===== config.mk =====
export PLATFORM = ihp-sg13g2
export DESIGN_NAME = accel_spi_responder
export DESIGN_NICKNAME = d
export VERILOG_FILES = /design/src/rtl/accel_spi_responder.sv
export SDC_FILE = /design/constraint.sdc
export NUM_CORES = 1
export LEC_CHECK = 0
export BUFFER_PORTS_ARGS = -buffer_cell sg13g2_buf_4
export CORE_UTILIZATION = 41
export DETAILED_ROUTE_END_ITERATION = 12
export MAX_ROUTING_LAYER = Metal4
export PLACE_DENSITY_LB_ADDON = 0.15
export SYNTH_ARGS = -nofsm -noshare
export SYNTH_HDL_FRONTEND = slang
export SYNTH_SLANG_ARGS = --single-unit

===== constraint.sdc =====
create_clock -name clk -period 1.55 [get_ports clk]
set_input_delay 0.31 -clock clk [delete_from_list [all_inputs] [get_ports clk]]
set_output_delay 0.31 -clock clk [all_outputs]
set_load 0.005 [all_outputs]

===== src/rtl/accel_spi_responder.sv =====
// accel_spi_responder: SPI mode-0 slave emulating an accelerometer register interface.
// Define ACCEL_SPI_RESPONDER_WR_EN to build the register write path (power_ctl, soft reset).
module accel_spi_responder #(
    parameter int         SYNC_STAGES = 2,
    parameter logic [7:0] DEVID_AD    = 8'hAD,
    parameter logic [7:0] DEVID_MST   = 8'h1D,
    parameter logic [7:0] PART_ID     = 8'hF2
) (
    input  logic       clk,
    input  logic       rst,
    input  logic [7:0] x_val,
    input  logic [7:0] y_val,
    input  logic [7:0] z_val,
    input  logic       SCLK,
    input  logic       CSN,
    input  logic       MOSI,
    output logic       MISO,
    output logic       miso_oe,
    output logic [7:0] power_ctl,
    output logic       xfer_done,
    output logic       cmd_err
);

    typedef enum logic [2:0] {
        IDLE       = 3'd0,
        CMD        = 3'd1,
        READ_ADDR  = 3'd2,
        READ_DATA  = 3'd3,
        WRITE_ADDR = 3'd4,
        WRITE_DATA = 3'd5,
        IGNORE     = 3'd6
    } state_e;

    logic [SYNC_STAGES-1:0] sclk_sync_q, sclk_sync_d;
    logic [SYNC_STAGES-1:0] csn_sync_q, csn_sync_d;
    logic [SYNC_STAGES-1:0] mosi_sync_q, mosi_sync_d;
    logic [SYNC_STAGES-1:0] flush_q, flush_d;
    logic                   sclk_prev_q, sclk_prev_d;
    logic                   csn_prev_q, csn_prev_d;
    logic                   armed_q, armed_d;

    state_e     state_q, state_d;
    logic [2:0] bit_cnt_q, bit_cnt_d;
    logic [6:0] rx_shift_q, rx_shift_d;
    logic [7:0] addr_q, addr_d;
    logic [7:0] rd_byte_q, rd_byte_d;
    logic [7:0] miso_sr_q, miso_sr_d;
    logic       load_pending_q, load_pending_d;
    logic       byte_seen_q, byte_seen_d;
    logic [7:0] snap_x_q, snap_x_d;
    logic [7:0] snap_y_q, snap_y_d;
    logic [7:0] snap_z_q, snap_z_d;
    logic       xfer_done_q, xfer_done_d;
    logic       cmd_err_q, cmd_err_d;

    logic       sclk_s, csn_s, mosi_s;
    logic       sclk_rise, sclk_fall, csn_rise, csn_fall;
    logic [7:0] rx_byte;
    logic [7:0] fetch_addr;
    logic [7:0] rd_lookup;

`ifdef ACCEL_SPI_RESPONDER_WR_EN
    logic [7:0] power_ctl_q, power_ctl_d;
    assign power_ctl = power_ctl_q;
`else
    assign power_ctl = 8'h00;
`endif

    assign sclk_s    = sclk_sync_q[SYNC_STAGES-1];
    assign csn_s     = csn_sync_q[SYNC_STAGES-1];
    assign mosi_s    = mosi_sync_q[SYNC_STAGES-1];
    assign sclk_rise = sclk_s & ~sclk_prev_q;
    assign sclk_fall = ~sclk_s & sclk_prev_q;
    assign csn_rise  = csn_s & ~csn_prev_q;
    assign csn_fall  = ~csn_s & csn_prev_q;
    assign rx_byte   = {rx_shift_q, mosi_s};

    assign miso_oe   = (state_q == READ_DATA);
    assign MISO      = miso_oe & miso_sr_q[7];
    assign xfer_done = xfer_done_q;
    assign cmd_err   = cmd_err_q;

    // armed stays low until CSN has been seen high through a flushed synchronizer,
    // so a CSN held low across reset release cannot open a transaction.
    always_comb begin
        sclk_sync_d = {sclk_sync_q[SYNC_STAGES-2:0], SCLK};
        csn_sync_d  = {csn_sync_q[SYNC_STAGES-2:0], CSN};
        mosi_sync_d = {mosi_sync_q[SYNC_STAGES-2:0], MOSI};
        flush_d     = {flush_q[SYNC_STAGES-2:0], 1'b1};
        sclk_prev_d = sclk_s;
        csn_prev_d  = csn_s;
        armed_d     = armed_q | (flush_q[SYNC_STAGES-1] & csn_s);
    end

    // Register lookup for the byte about to be returned: the freshly received
    // address in READ_ADDR, otherwise the next auto-incremented address.
    always_comb begin
        fetch_addr = (state_q == READ_ADDR) ? rx_byte : addr_q + 8'd1;
        case (fetch_addr)
            8'h00:   rd_lookup = DEVID_AD;
            8'h01:   rd_lookup = DEVID_MST;
            8'h02:   rd_lookup = PART_ID;
            8'h08:   rd_lookup = snap_x_q;
            8'h09:   rd_lookup = snap_y_q;
            8'h0A:   rd_lookup = snap_z_q;
            8'h2D:   rd_lookup = power_ctl;
            default: rd_lookup = 8'h00;
        endcase
    end

    always_comb begin
        state_d        = state_q;
        bit_cnt_d      = bit_cnt_q;
        rx_shift_d     = rx_shift_q;
        addr_d         = addr_q;
        rd_byte_d      = rd_byte_q;
        miso_sr_d      = miso_sr_q;
        load_pending_d = load_pending_q;
        byte_seen_d    = byte_seen_q;
        snap_x_d       = snap_x_q;
        snap_y_d       = snap_y_q;
        snap_z_d       = snap_z_q;
        xfer_done_d    = 1'b0;
        cmd_err_d      = 1'b0;
`ifdef ACCEL_SPI_RESPONDER_WR_EN
        power_ctl_d    = power_ctl_q;
`endif

        if (csn_rise) begin
            // CSN release wins over any SCLK edge seen in the same cycle.
            state_d        = IDLE;
            xfer_done_d    = byte_seen_q;
            byte_seen_d    = 1'b0;
            load_pending_d = 1'b0;
            miso_sr_d      = 8'h00;
        end else if (csn_fall && armed_q) begin
            state_d     = CMD;
            bit_cnt_d   = 3'd0;
            byte_seen_d = 1'b0;
            snap_x_d    = x_val;
            snap_y_d    = y_val;
            snap_z_d    = z_val;
        end else if (state_q != IDLE) begin
            if (sclk_rise) begin
                bit_cnt_d  = bit_cnt_q + 3'd1;
                rx_shift_d = rx_byte[6:0];
                if (bit_cnt_q == 3'd7) begin
                    byte_seen_d = 1'b1;
                    case (state_q)
                        CMD: begin
                            case (rx_byte)
                                8'h0B: state_d = READ_ADDR;
`ifdef ACCEL_SPI_RESPONDER_WR_EN
                                8'h0A: state_d = WRITE_ADDR;
`else
                                8'h0A: state_d = IGNORE;
`endif
                                default: begin
                                    state_d   = IGNORE;
                                    cmd_err_d = 1'b1;
                                end
                            endcase
                        end
                        READ_ADDR: begin
                            addr_d         = rx_byte;
                            rd_byte_d      = rd_lookup;
                            load_pending_d = 1'b1;
                            state_d        = READ_DATA;
                        end
                        READ_DATA: begin
                            addr_d         = addr_q + 8'd1;
                            rd_byte_d      = rd_lookup;
                            load_pending_d = 1'b1;
                        end
`ifdef ACCEL_SPI_RESPONDER_WR_EN
                        WRITE_ADDR: begin
                            addr_d  = rx_byte;
                            state_d = WRITE_DATA;
                        end
                        WRITE_DATA: begin
                            if (addr_q == 8'h2D) begin
                                power_ctl_d = rx_byte;
                            end else if (addr_q == 8'h1F && rx_byte == 8'h52) begin
                                power_ctl_d = 8'h00;
                            end
                            addr_d = addr_q + 8'd1;
                        end
`endif
                        default: state_d = state_q;
                    endcase
                end
            end else if (sclk_fall && state_q == READ_DATA) begin
                if (load_pending_q) begin
                    miso_sr_d      = rd_byte_q;
                    load_pending_d = 1'b0;
                end else begin
                    miso_sr_d = {miso_sr_q[6:0], 1'b0};
                end
            end
        end
    end

    always_ff @(posedge clk) begin
        if (rst) begin
            sclk_sync_q    <= '0;
            csn_sync_q     <= '1;
            mosi_sync_q    <= '0;
            flush_q        <= '0;
            sclk_prev_q    <= 1'b0;
            csn_prev_q     <= 1'b1;
            armed_q        <= 1'b0;
            state_q        <= IDLE;
            bit_cnt_q      <= 3'd0;
            rx_shift_q     <= 7'd0;
            addr_q         <= 8'h00;
            rd_byte_q      <= 8'h00;
            miso_sr_q      <= 8'h00;
            load_pending_q <= 1'b0;
            byte_seen_q    <= 1'b0;
            snap_x_q       <= 8'h00;
            snap_y_q       <= 8'h00;
            snap_z_q       <= 8'h00;
            xfer_done_q    <= 1'b0;
            cmd_err_q      <= 1'b0;
        end else begin
            sclk_sync_q    <= sclk_sync_d;
            csn_sync_q     <= csn_sync_d;
            mosi_sync_q    <= mosi_sync_d;
            flush_q        <= flush_d;
            sclk_prev_q    <= sclk_prev_d;
            csn_prev_q     <= csn_prev_d;
            armed_q        <= armed_d;
            state_q        <= state_d;
            bit_cnt_q      <= bit_cnt_d;
            rx_shift_q     <= rx_shift_d;
            addr_q         <= addr_d;
            rd_byte_q      <= rd_byte_d;
            miso_sr_q      <= miso_sr_d;
            load_pending_q <= load_pending_d;
            byte_seen_q    <= byte_seen_d;
            snap_x_q       <= snap_x_d;
            snap_y_q       <= snap_y_d;
            snap_z_q       <= snap_z_d;
            xfer_done_q    <= xfer_done_d;
            cmd_err_q      <= cmd_err_d;
        end
    end

`ifdef ACCEL_SPI_RESPONDER_WR_EN
    always_ff @(posedge clk) begin
        if (rst) begin
            power_ctl_q <= 8'h00;
        end else begin
            power_ctl_q <= power_ctl_d;
        end
    end
`endif

endmodule


==> flow_metrics.env, run 1 <==
export IMPL_status="finished with violations"
export IMPL_failed_checks="fanout limit"
export IMPL_grt_max_degree=17
export IMPL_drtPass1Iterations=4
export IMPL_drv_cap=0
export IMPL_fmax_mhz=700.4
export IMPL_yosysSeqAreaShare=0.5208
export IMPL_min_from="SCLK"
export IMPL_rr_endpoint="addr_q[5]"
export IMPL_cp_max_fo=8
export IMPL_yosysTopAreaCellShare=0.5208
export IMPL_drcViolationCount=0
export IMPL_finalClockSkew_ps=10.79
export IMPL_drv_fanout=1
export IMPL_fillCellCount=1013
export IMPL_slew_violations=0
export IMPL_path_cells="nand3b_1 > inv_1 > buf_2 > and2_1 > buf_4"
export IMPL_core_mm2=0.01690
export IMPL_r2r_setup_slack_ps=180
export IMPL_gp_congestion=0.6264
export IMPL_yosysWarningCount=1
export IMPL_routed_wl_um=12680
export IMPL_avgSynthCellArea_um2=15.96
export IMPL_grt_pass1_wl_um=20820
export IMPL_io_buffers=32
export IMPL_top_level_ports=41
export IMPL_area_growth_pct=19.90
export IMPL_clockRootBuffer="buf_4"
export IMPL_hold_buffers=0
export IMPL_antenna_found_initial=0
export IMPL_grt_use_total=0.08991
export IMPL_r2r_cells=7
export IMPL_start_util=0.4229
export IMPL_placedCellCount=565
export IMPL_clock_sinks=76
export IMPL_cp_start_kind="flip-flop"
export IMPL_nNetsFinal=613
export IMPL_diodes=0
export IMPL_viasPerCell=5.491
export IMPL_ir_worst_vdd_uv=5607
export IMPL_syn_inst=448
export IMPL_ant_nets=0
export IMPL_cts_max_level=4
export IMPL_p_leak_nw=551.2
export IMPL_holdPathEnd="sclk_sync_q[0]"
export IMPL_die_h_um=167.0
export IMPL_metal2Wirelength_um=6478
export IMPL_p_per_area_mw_per_mm2=478.5
export IMPL_synth_seq_cells=76
export IMPL_period_needed_ps=1428
export IMPL_hold_viol_final=0
export IMPL_ys_top_cells_by_area="dfrbpq_1 (52%), a21oi_1 (9.3%), nand2_1 (7.3%)"
export IMPL_fin_crit_sh=0.9211
export IMPL_rsz0062_at_grt="no"
export IMPL_tritoncts="built"
export IMPL_fin_cells=586
export IMPL_path_clk_slew_ps=30
export IMPL_cts_inserted_buffers=17
export IMPL_drive_gt1_frac=0.1041
export IMPL_hpwl_um=9744
export IMPL_die_w_um=167.0
export IMPL_synthFlopType="dfrbpq_1"
export IMPL_tap_cells=0
export IMPL_post_cts_setup_buffers=0
export IMPL_hp_class="in2reg"
export IMPL_dieArea_mm2=0.02790
export IMPL_worst_setup_path_type="reg2out"
export IMPL_wl_metal4_um=320
export IMPL_rows=34
export IMPL_clock_path_buffers=2
export IMPL_holdPathStages=2
export IMPL_worstMarginPinSlew_ps=395.2
export IMPL_first_global_vias=3409
export IMPL_yosysUniqueCellTypes=38
export IMPL_fin_setup_tns_ps=0
export IMPL_r2r_start="bit_cnt_q[0]"
export IMPL_end_kind="output pin"
export IMPL_drtIter0Drc=155
export IMPL_detail_route_wl_per_cell_um=21.64
export IMPL_insertion_delay_ps=340
export IMPL_synth_area_mm2=0.007149
export IMPL_vias=3218
export IMPL_required_ps=1240
export IMPL_crit_arrival_ps=1120
export IMPL_overflow=0
export IMPL_metal3_length_um=5879
export IMPL_cpPeakStageDelay_ps=250
export IMPL_cp_slowest_cell="dfrbpq_1"
export IMPL_slew_headroom=0.8424
export IMPL_finalSetupViolCount=0
export IMPL_synth_top_cell_by_area="dfrbpq_1"
## flip-flops by register name (all words and copies together), names as in the netlist, 3 cells and up
signal,flops
rx_shift_q,7
snap_z_q,8
addr_q,8
state_q,3
snap_x_q,8
snap_y_q,8
miso_sr_q,8
bit_cnt_q,3
rd_byte_q,8
## cell usage after synthesis, types with 2 or more instances
cell type  number
a21o_1         11
a21oi_1        73
a221oi_1        2
a22oi_1        12
and2_1         10
and3_1          6
and4_1          2
buf_1          27
buf_2           2
buf_4           5
dfrbpq_1       76
inv_1          13
mux2_1          8
nand2_1        72
nand2b_1        5
nand3_1        15
nand3b_1        2
nor2_1         34
nor2b_1        13
nor3_1         17
nor3_2          3
o21ai_1        18
or2_1           4
xnor2_1         2
xor2_1          3
## worst max-delay path, delay by kind of cell, from the launching register on
kind	cells	cell delay [ps]
flip-flops	1	250
buffers and inverters	3	280
AND/OR/NAND/NOR	2	250
## cells in the final DEF, fill, tap and decap left out, types with 3 or more instances in the layout
cell / count
o21ai_1: 18
and3_1: 6
tiehi: 76
tielo: 8
a22oi_1: 12
and2_1: 10
a21oi_1: 73
nand3_1: 15
nand2b_1: 5
buf_4: 33
a21o_1: 11
xor2_1: 3
inv_1: 17
mux2_1: 8
nand2_1: 72
nor3_2: 3
nor2_1: 34
or2_1: 4
nor3_1: 17
buf_8: 16
nor2b_1: 13
dfrbpq_1: 75
buf_1: 36
## kinds of logic after synthesis
group	count (synthesis)	share of synthesized area
and+or+nand+nor	192	0.2310
AOI/OAI and AO/OA	117	0.1593
DFF	76	0.5208
buffers and inverters	48	0.05635
muxes	8	0.02031
xor gates and xnor gates	5	0.01015
other	2	0.002031
## metrics by stage
stage	setup WS [ps]	hold slack, ps	total power, mW	cell area (um^2)	utilization
2_1_floorplan	369.5	246.4	2.754	7744	-
3_3_place_gp	232.4	251.3	2.806	8154	0.4824
3_5_place_dp	193.6	249.5	2.806	8154	0.4824
4_1_cts	42.45	108.5	4.137	8568	0.5069
5_1_grt	9.219	95.16	4.232	8571	0.5071
6_report	122.3	120.3	4.101	8571	0.5071
## final cells by class
class,instances,area [um^2],share of cell area
clock buffers,17,391.9,0.04572
repair buffers,70,743.9,0.08679
inverters,13,70.76,0.008256
clock inverters,4,21.77,0.002540
multi-input cells,322,3008,0.3510
tie cells,84,609.6,0.07113
flip-flops and latches,76,3725,0.4346
## layer usage
layer | vias up | part of all wire | GRT usage
Metal4 | 0 | 0.025 | 0
Metal2 | 1394 | 0.51 | 0.1584
Metal1 | 1775 | - | -
Metal5 | - | 0 | -
Metal3 | 49 | 0.46 | 0.1061
## what timing repair did
action / CTS / global route
setup endpoints to repair: 0 / 2
hold endpoints to repair: 0 / 0
resized for setup: 0 / 2
## where the power goes
group | total [mW] | switching, mW | internal [mW]
registers | 2.67 | 0.00706 | 2.66
clock network | 1.32 | 0.533 | 0.785
logic | 0.110 | 0.0618 | 0.0479
total | 4.10 | 0.602 | 3.50
## worst max path at each step
stage / startpoint / endpoint / depth (start not counted)
5_1_grt: state_q[1] / MISO / 5
3_5_place_dp: bit_cnt_q[0] / addr_q[5] / 7
3_3_place_gp: bit_cnt_q[0] / addr_q[5] / 7
2_1_floorplan: addr_q[1] / rd_byte_q[4] / 8
6_report: state_q[1] / MISO / 5
4_1_cts: state_q[0] / MISO / 5
No activity file was read; power rests on OpenSTA's default activity.
==> inputs of run 2 (changes only) <==
- PLACE_DENSITY_LB_ADDON: 0.15 -> 0.08
==> run 2 against run 1 <==
Net effect: the flow still finishes with violations (fanout limit); register-to-register slack about the same; count of clock-buffer cells in the layout unchanged; non-clock buffer count increased by 4.
==> flow_metrics.env, run 2 (synthesized netlist as in run 1, its figures left out) <==
export IMPL_status="finished with violations"
export IMPL_failed_checks="fanout limit"
export IMPL_hold_buffers=0
export IMPL_cpPeakStageDelay_ps=250
export IMPL_drive_gt1_frac=0.1034
export IMPL_first_global_vias=3427
export IMPL_core_mm2=0.01690
export IMPL_p_leak_nw=550.9
export IMPL_hp_class="in2reg"
export IMPL_drv_cap=0
export IMPL_drv_fanout=1
export IMPL_viasPerCell=5.480
export IMPL_p_per_area_mw_per_mm2=474.5
export IMPL_die_w_um=167.0
export IMPL_grt_pass1_wl_um=21230
export IMPL_nNetsFinal=617
export IMPL_period_needed_ps=1427
export IMPL_cp_max_fo=8
export IMPL_io_buffers=32
export IMPL_cp_slowest_cell="dfrbpq_1"
export IMPL_area_growth_pct=20.30
export IMPL_clock_sinks=76
export IMPL_insertion_delay_ps=330
export IMPL_fin_crit_sh=0.9203
export IMPL_slew_headroom=0.8581
export IMPL_crit_arrival_ps=1120
export IMPL_routed_wl_um=13000
export IMPL_top_level_ports=41
export IMPL_clock_path_buffers=2
export IMPL_tritoncts="built"
export IMPL_crit_buf_inv=3
export IMPL_drcViolationCount=0
export IMPL_finalSetupViolCount=0
export IMPL_path_clk_slew_ps=30
export IMPL_drtPass1Iterations=4
export IMPL_detail_route_wl_per_cell_um=22.03
export IMPL_tap_cells=0
export IMPL_cp_start_kind="flip-flop"
export IMPL_mostFrequentLayoutCell="tiehi"
export IMPL_overflow=0
export IMPL_ir_worst_vdd_uv=7460
export IMPL_rows=34
export IMPL_grt_max_degree=17
export IMPL_fin_setup_tns_ps=0
export IMPL_end_kind="output pin"
export IMPL_worst_setup_path_type="reg2out"
export IMPL_required_ps=1240
export IMPL_start_util=0.4229
export IMPL_cts_max_level=4
export IMPL_path_cells="nand3b_1 > inv_1 > buf_2 > and2_1 > buf_4"
export IMPL_die_h_um=167.0
export IMPL_dieArea_mm2=0.02790
export IMPL_worstMarginPinSlew_ps=355.8
export IMPL_grt_use_total=0.09232
export IMPL_cts_inserted_buffers=17
export IMPL_rsz0062_at_grt="no"
export IMPL_diodes=0
export IMPL_hpwl_um=10080
export IMPL_clockRootBuffer="buf_4"
export IMPL_gp_congestion=0.6290
export IMPL_fmax_mhz=701.0
export IMPL_antenna_found_initial=0
export IMPL_critPathTopFamily="buffers and inverters"
export IMPL_ant_nets=0
export IMPL_drtIter0Drc=161
export IMPL_vias=3233
export IMPL_hold_slack_ps=130.1
export IMPL_finalClockSkew_ps=7.499
export IMPL_slew_violations=0
export IMPL_most_common_layout_cells="tiehi (76), dfrbpq_1 (75), a21oi_1 (73)"
export IMPL_hold_viol_final=0
==> run 2: cell type report <==
cell class                 count  area, um^2
tie                           84       609.6
sequential                    76        3725
timing repair buffer          74       772.9
clock buffer                  17       391.9
fill                        1005        8303
inverter                      13       70.76
multi-input combinational    322        3008
clock inverter                 4       21.77
==> run 2: report_power, final <==
| part | switching, mW | internal (mW) |
|---|---|---|
| sequential | 0.00692 | 2.67 |
| clock | 0.512 | 0.784 |
| combinational | 0.0633 | 0.0482 |
| total | 0.583 | 3.50 |
==> run 2: per-stage QoR <==
step                total power, mW  cell area (um^2)  utilization  std cells  worst slack, ps
floorplan                     2.754              7744            -        530            369.5
global placement              2.807              8176       0.4837        568            216.4
detailed placement            2.808              8176       0.4837        568            221.8
CTS                           4.118              8589       0.5082        589            44.11
global route                  4.217              8600       0.5088        590            5.177
finish                        4.080              8600       0.5088        590            123.5
==> run 2: path summary, 6_finish.rpt <==
check,end,from,slack [ps],cells past startpoint
worst max register to register,rd_byte_q[7],state_q[2],190,6
worst min-delay path,sclk_sync_q[0],SCLK,130,2
worst max-delay path,MISO,state_q[1],120,5
worst min register to register,sclk_sync_q[1],sclk_sync_q[0],260,1
==> run 2: routing by layer <==
metal,GRT usage,routed length (um),vias up
Metal2,0.1605,6766,1398
Metal3,0.1087,5927,53
Metal5,-,0,-
Metal4,0.002454,304,0
Metal1,-,-,1782
==> run 2: repair_timing <==
item                                    CTS  global route
resized for setup                         0             2
setup buffers                             0             1
endpoints found under the setup margin    0             1
==> run 2: worst register-to-register path: cells and delay by family (launching register included) <==
family,cells,stage delay (ps)
flops,1,230
simple gates,2,410
compound gates,3,390
mux,1,210
==> inputs of run 3 (changes only) <==
- MAX_ROUTING_LAYER: Metal4 -> not set
==> run 3 against run 2 <==
Net effect: the run still ends with fanout limit unresolved; die area did not move; fmax rose by 0.33%; critical path depth did not move; final cell count stayed put; final area stayed put; sequential share of layout area is the same; via count increased by 0.34%; global-route usage is 2.6 points lower; power about the same; first-iteration DRC count rose by 9.3%; clock skew hardly changed; count of clock-buffer cells in the layout unchanged; critical path type unchanged; largest cell class unchanged; highest routed layer unchanged.
==> flow_metrics.env, run 3 (synthesized netlist as in run 1, its figures left out) <==
export IMPL_crit_arrival_ps=1110
export IMPL_grt_pass1_wl_um=21210
export IMPL_sequentialPowerShare=0.655
export IMPL_grt_use_total=0.06649
export IMPL_path_clk_slew_ps=30
export IMPL_pwr_share_clk=0.318
export IMPL_nNetsFinal=617
export IMPL_clock_sinks=76
export IMPL_rsz0062_at_grt="no"
export IMPL_top_level_ports=41
export IMPL_ant_nets=0
export IMPL_finalClockSkew_ps=7.547
export IMPL_drtIter0Drc=176
export IMPL_cp_max_fo=8
export IMPL_required_ps=1240
export IMPL_first_global_vias=3403
export IMPL_drive_gt1_frac=0.1034
export IMPL_dieArea_mm2=0.02790
export IMPL_worstMarginPinSlew_ps=364.2
export IMPL_drv_fanout=1
export IMPL_slew_violations=0
export IMPL_status="finished with violations"
export IMPL_hold_buffers=0
export IMPL_viasPerCell=5.498
export IMPL_critPathTopFamily="buffers and inverters"
export IMPL_hold_viol_final=0
export IMPL_end_kind="output pin"
export IMPL_switchingPower_mw=0.5825
export IMPL_drtPass1Iterations=4
export IMPL_clockRootBuffer="buf_4"
export IMPL_die_w_um=167.0
export IMPL_placedCellCount=568
export IMPL_p_int_mw=3.497
export IMPL_fin_crit_sh=0.9173
export IMPL_hpwl_um=10080
export IMPL_fin_cells=590
export IMPL_fin_setup_tns_ps=0
export IMPL_vias=3244
export IMPL_cp_slowest_cell="dfrbpq_1"
export IMPL_cts_inserted_buffers=17
export IMPL_slew_headroom=0.8547
export IMPL_insertion_delay_ps=330
export IMPL_area_growth_pct=20.30
export IMPL_overflow=0
export IMPL_crit_buf_inv=3
export IMPL_fmax_mhz=703.3
export IMPL_p_per_area_mw_per_mm2=474.5
export IMPL_period_needed_ps=1422
export IMPL_cpPeakStageDelay_ps=250
export IMPL_start_util=0.4229
export IMPL_antenna_found_initial=0
export IMPL_io_buffers=32
export IMPL_tap_cells=0
export IMPL_ir_worst_vdd_uv=7431
export IMPL_clock_path_buffers=2
export IMPL_hp_class="in2reg"
export IMPL_grt_max_degree=17
export IMPL_switching_share=0.1428
export IMPL_cts_max_level=4
export IMPL_die_h_um=167.0
export IMPL_mostFrequentLayoutCell="tiehi"
export IMPL_p_comb_frac=0.027
export IMPL_cp_start_kind="flip-flop"
export IMPL_rows=34
export IMPL_gp_congestion=0.5067
export IMPL_drcViolationCount=0
export IMPL_p_leak_nw=550.9
export IMPL_drv_cap=0
export IMPL_failed_checks="fanout limit"
export IMPL_worst_setup_path_type="reg2out"
export IMPL_core_mm2=0.01690
export IMPL_routed_wl_um=13000
export IMPL_finalSetupViolCount=0
export IMPL_detail_route_wl_per_cell_um=22.03
export IMPL_path_cells="nand3b_1 > inv_1 > buf_2 > and2_1 > buf_4"
export IMPL_most_common_layout_cells="tiehi (76), dfrbpq_1 (75), a21oi_1 (73)"
export IMPL_diodes=0
export IMPL_tritoncts="built"
-- run 3: cell counts in the layout (fill, tap and decap cells not counted) --
No cell type changed its count.
-- run 3: final timing paths --
kind,startpoint,to,slack (ps),cells past startpoint
hold / removal,SCLK,sclk_sync_q[0],130,2
setup reg to reg,state_q[2],rd_byte_q[7],180,6
hold reg to reg,sclk_sync_q[0],sclk_sync_q[1],260,1
setup / recovery,state_q[1],MISO,130,5
-- run 3: cell type report --
type	instances	area, um^2
timing repair buffer	74	772.9
clock buffer	17	391.9
fill	1005	8303
tie	84	609.6
inverter	13	70.76
sequential	76	3725
clock inverter	4	21.77
multi-input combinational	322	3008
-- run 3: power groups by stage --
stage / Combinational, mW / Sequential (mW) / Clock [mW]
3_3_place_gp: 0.108 / 2.70 / 0
6_report: 0.111 / 2.67 / 1.30
5_1_grt: 0.127 / 2.67 / 1.42
4_1_cts: 0.109 / 2.67 / 1.34
3_5_place_dp: 0.109 / 2.70 / 0
2_1_floorplan: 0.0573 / 2.70 / 0
-- run 3: metrics by stage --
| stage | total power, mW | hold slack [ps] | worst slack [ps] | instance area, um^2 | utilization |
|---|---|---|---|---|---|
| 6_report | 4.080 | 128.8 | 128.2 | 8600 | 0.5088 |
| 5_1_grt | 4.219 | 100.6 | 5.177 | 8600 | 0.5088 |
| 4_1_cts | 4.118 | 107.0 | 44.11 | 8589 | 0.5082 |
| 3_5_place_dp | 2.808 | 249.8 | 221.8 | 8176 | 0.4837 |
| 3_3_place_gp | 2.807 | 249.7 | 216.4 | 8176 | 0.4837 |
| 2_1_floorplan | 2.754 | 246.4 | 369.5 | 7744 | - |
-- run 3: timing repair --
item | CTS | global route
resized for setup | 0 | 2
endpoints found under the setup margin | 0 | 1
setup buffers | 0 | 1
-- run 3: layer usage --
layer | track usage | routed length, um
Metal2 | 0.1606 | 6681
Metal3 | 0.1089 | 5960
Metal4 | 0.002454 | 356
Metal5 | 0 | 0
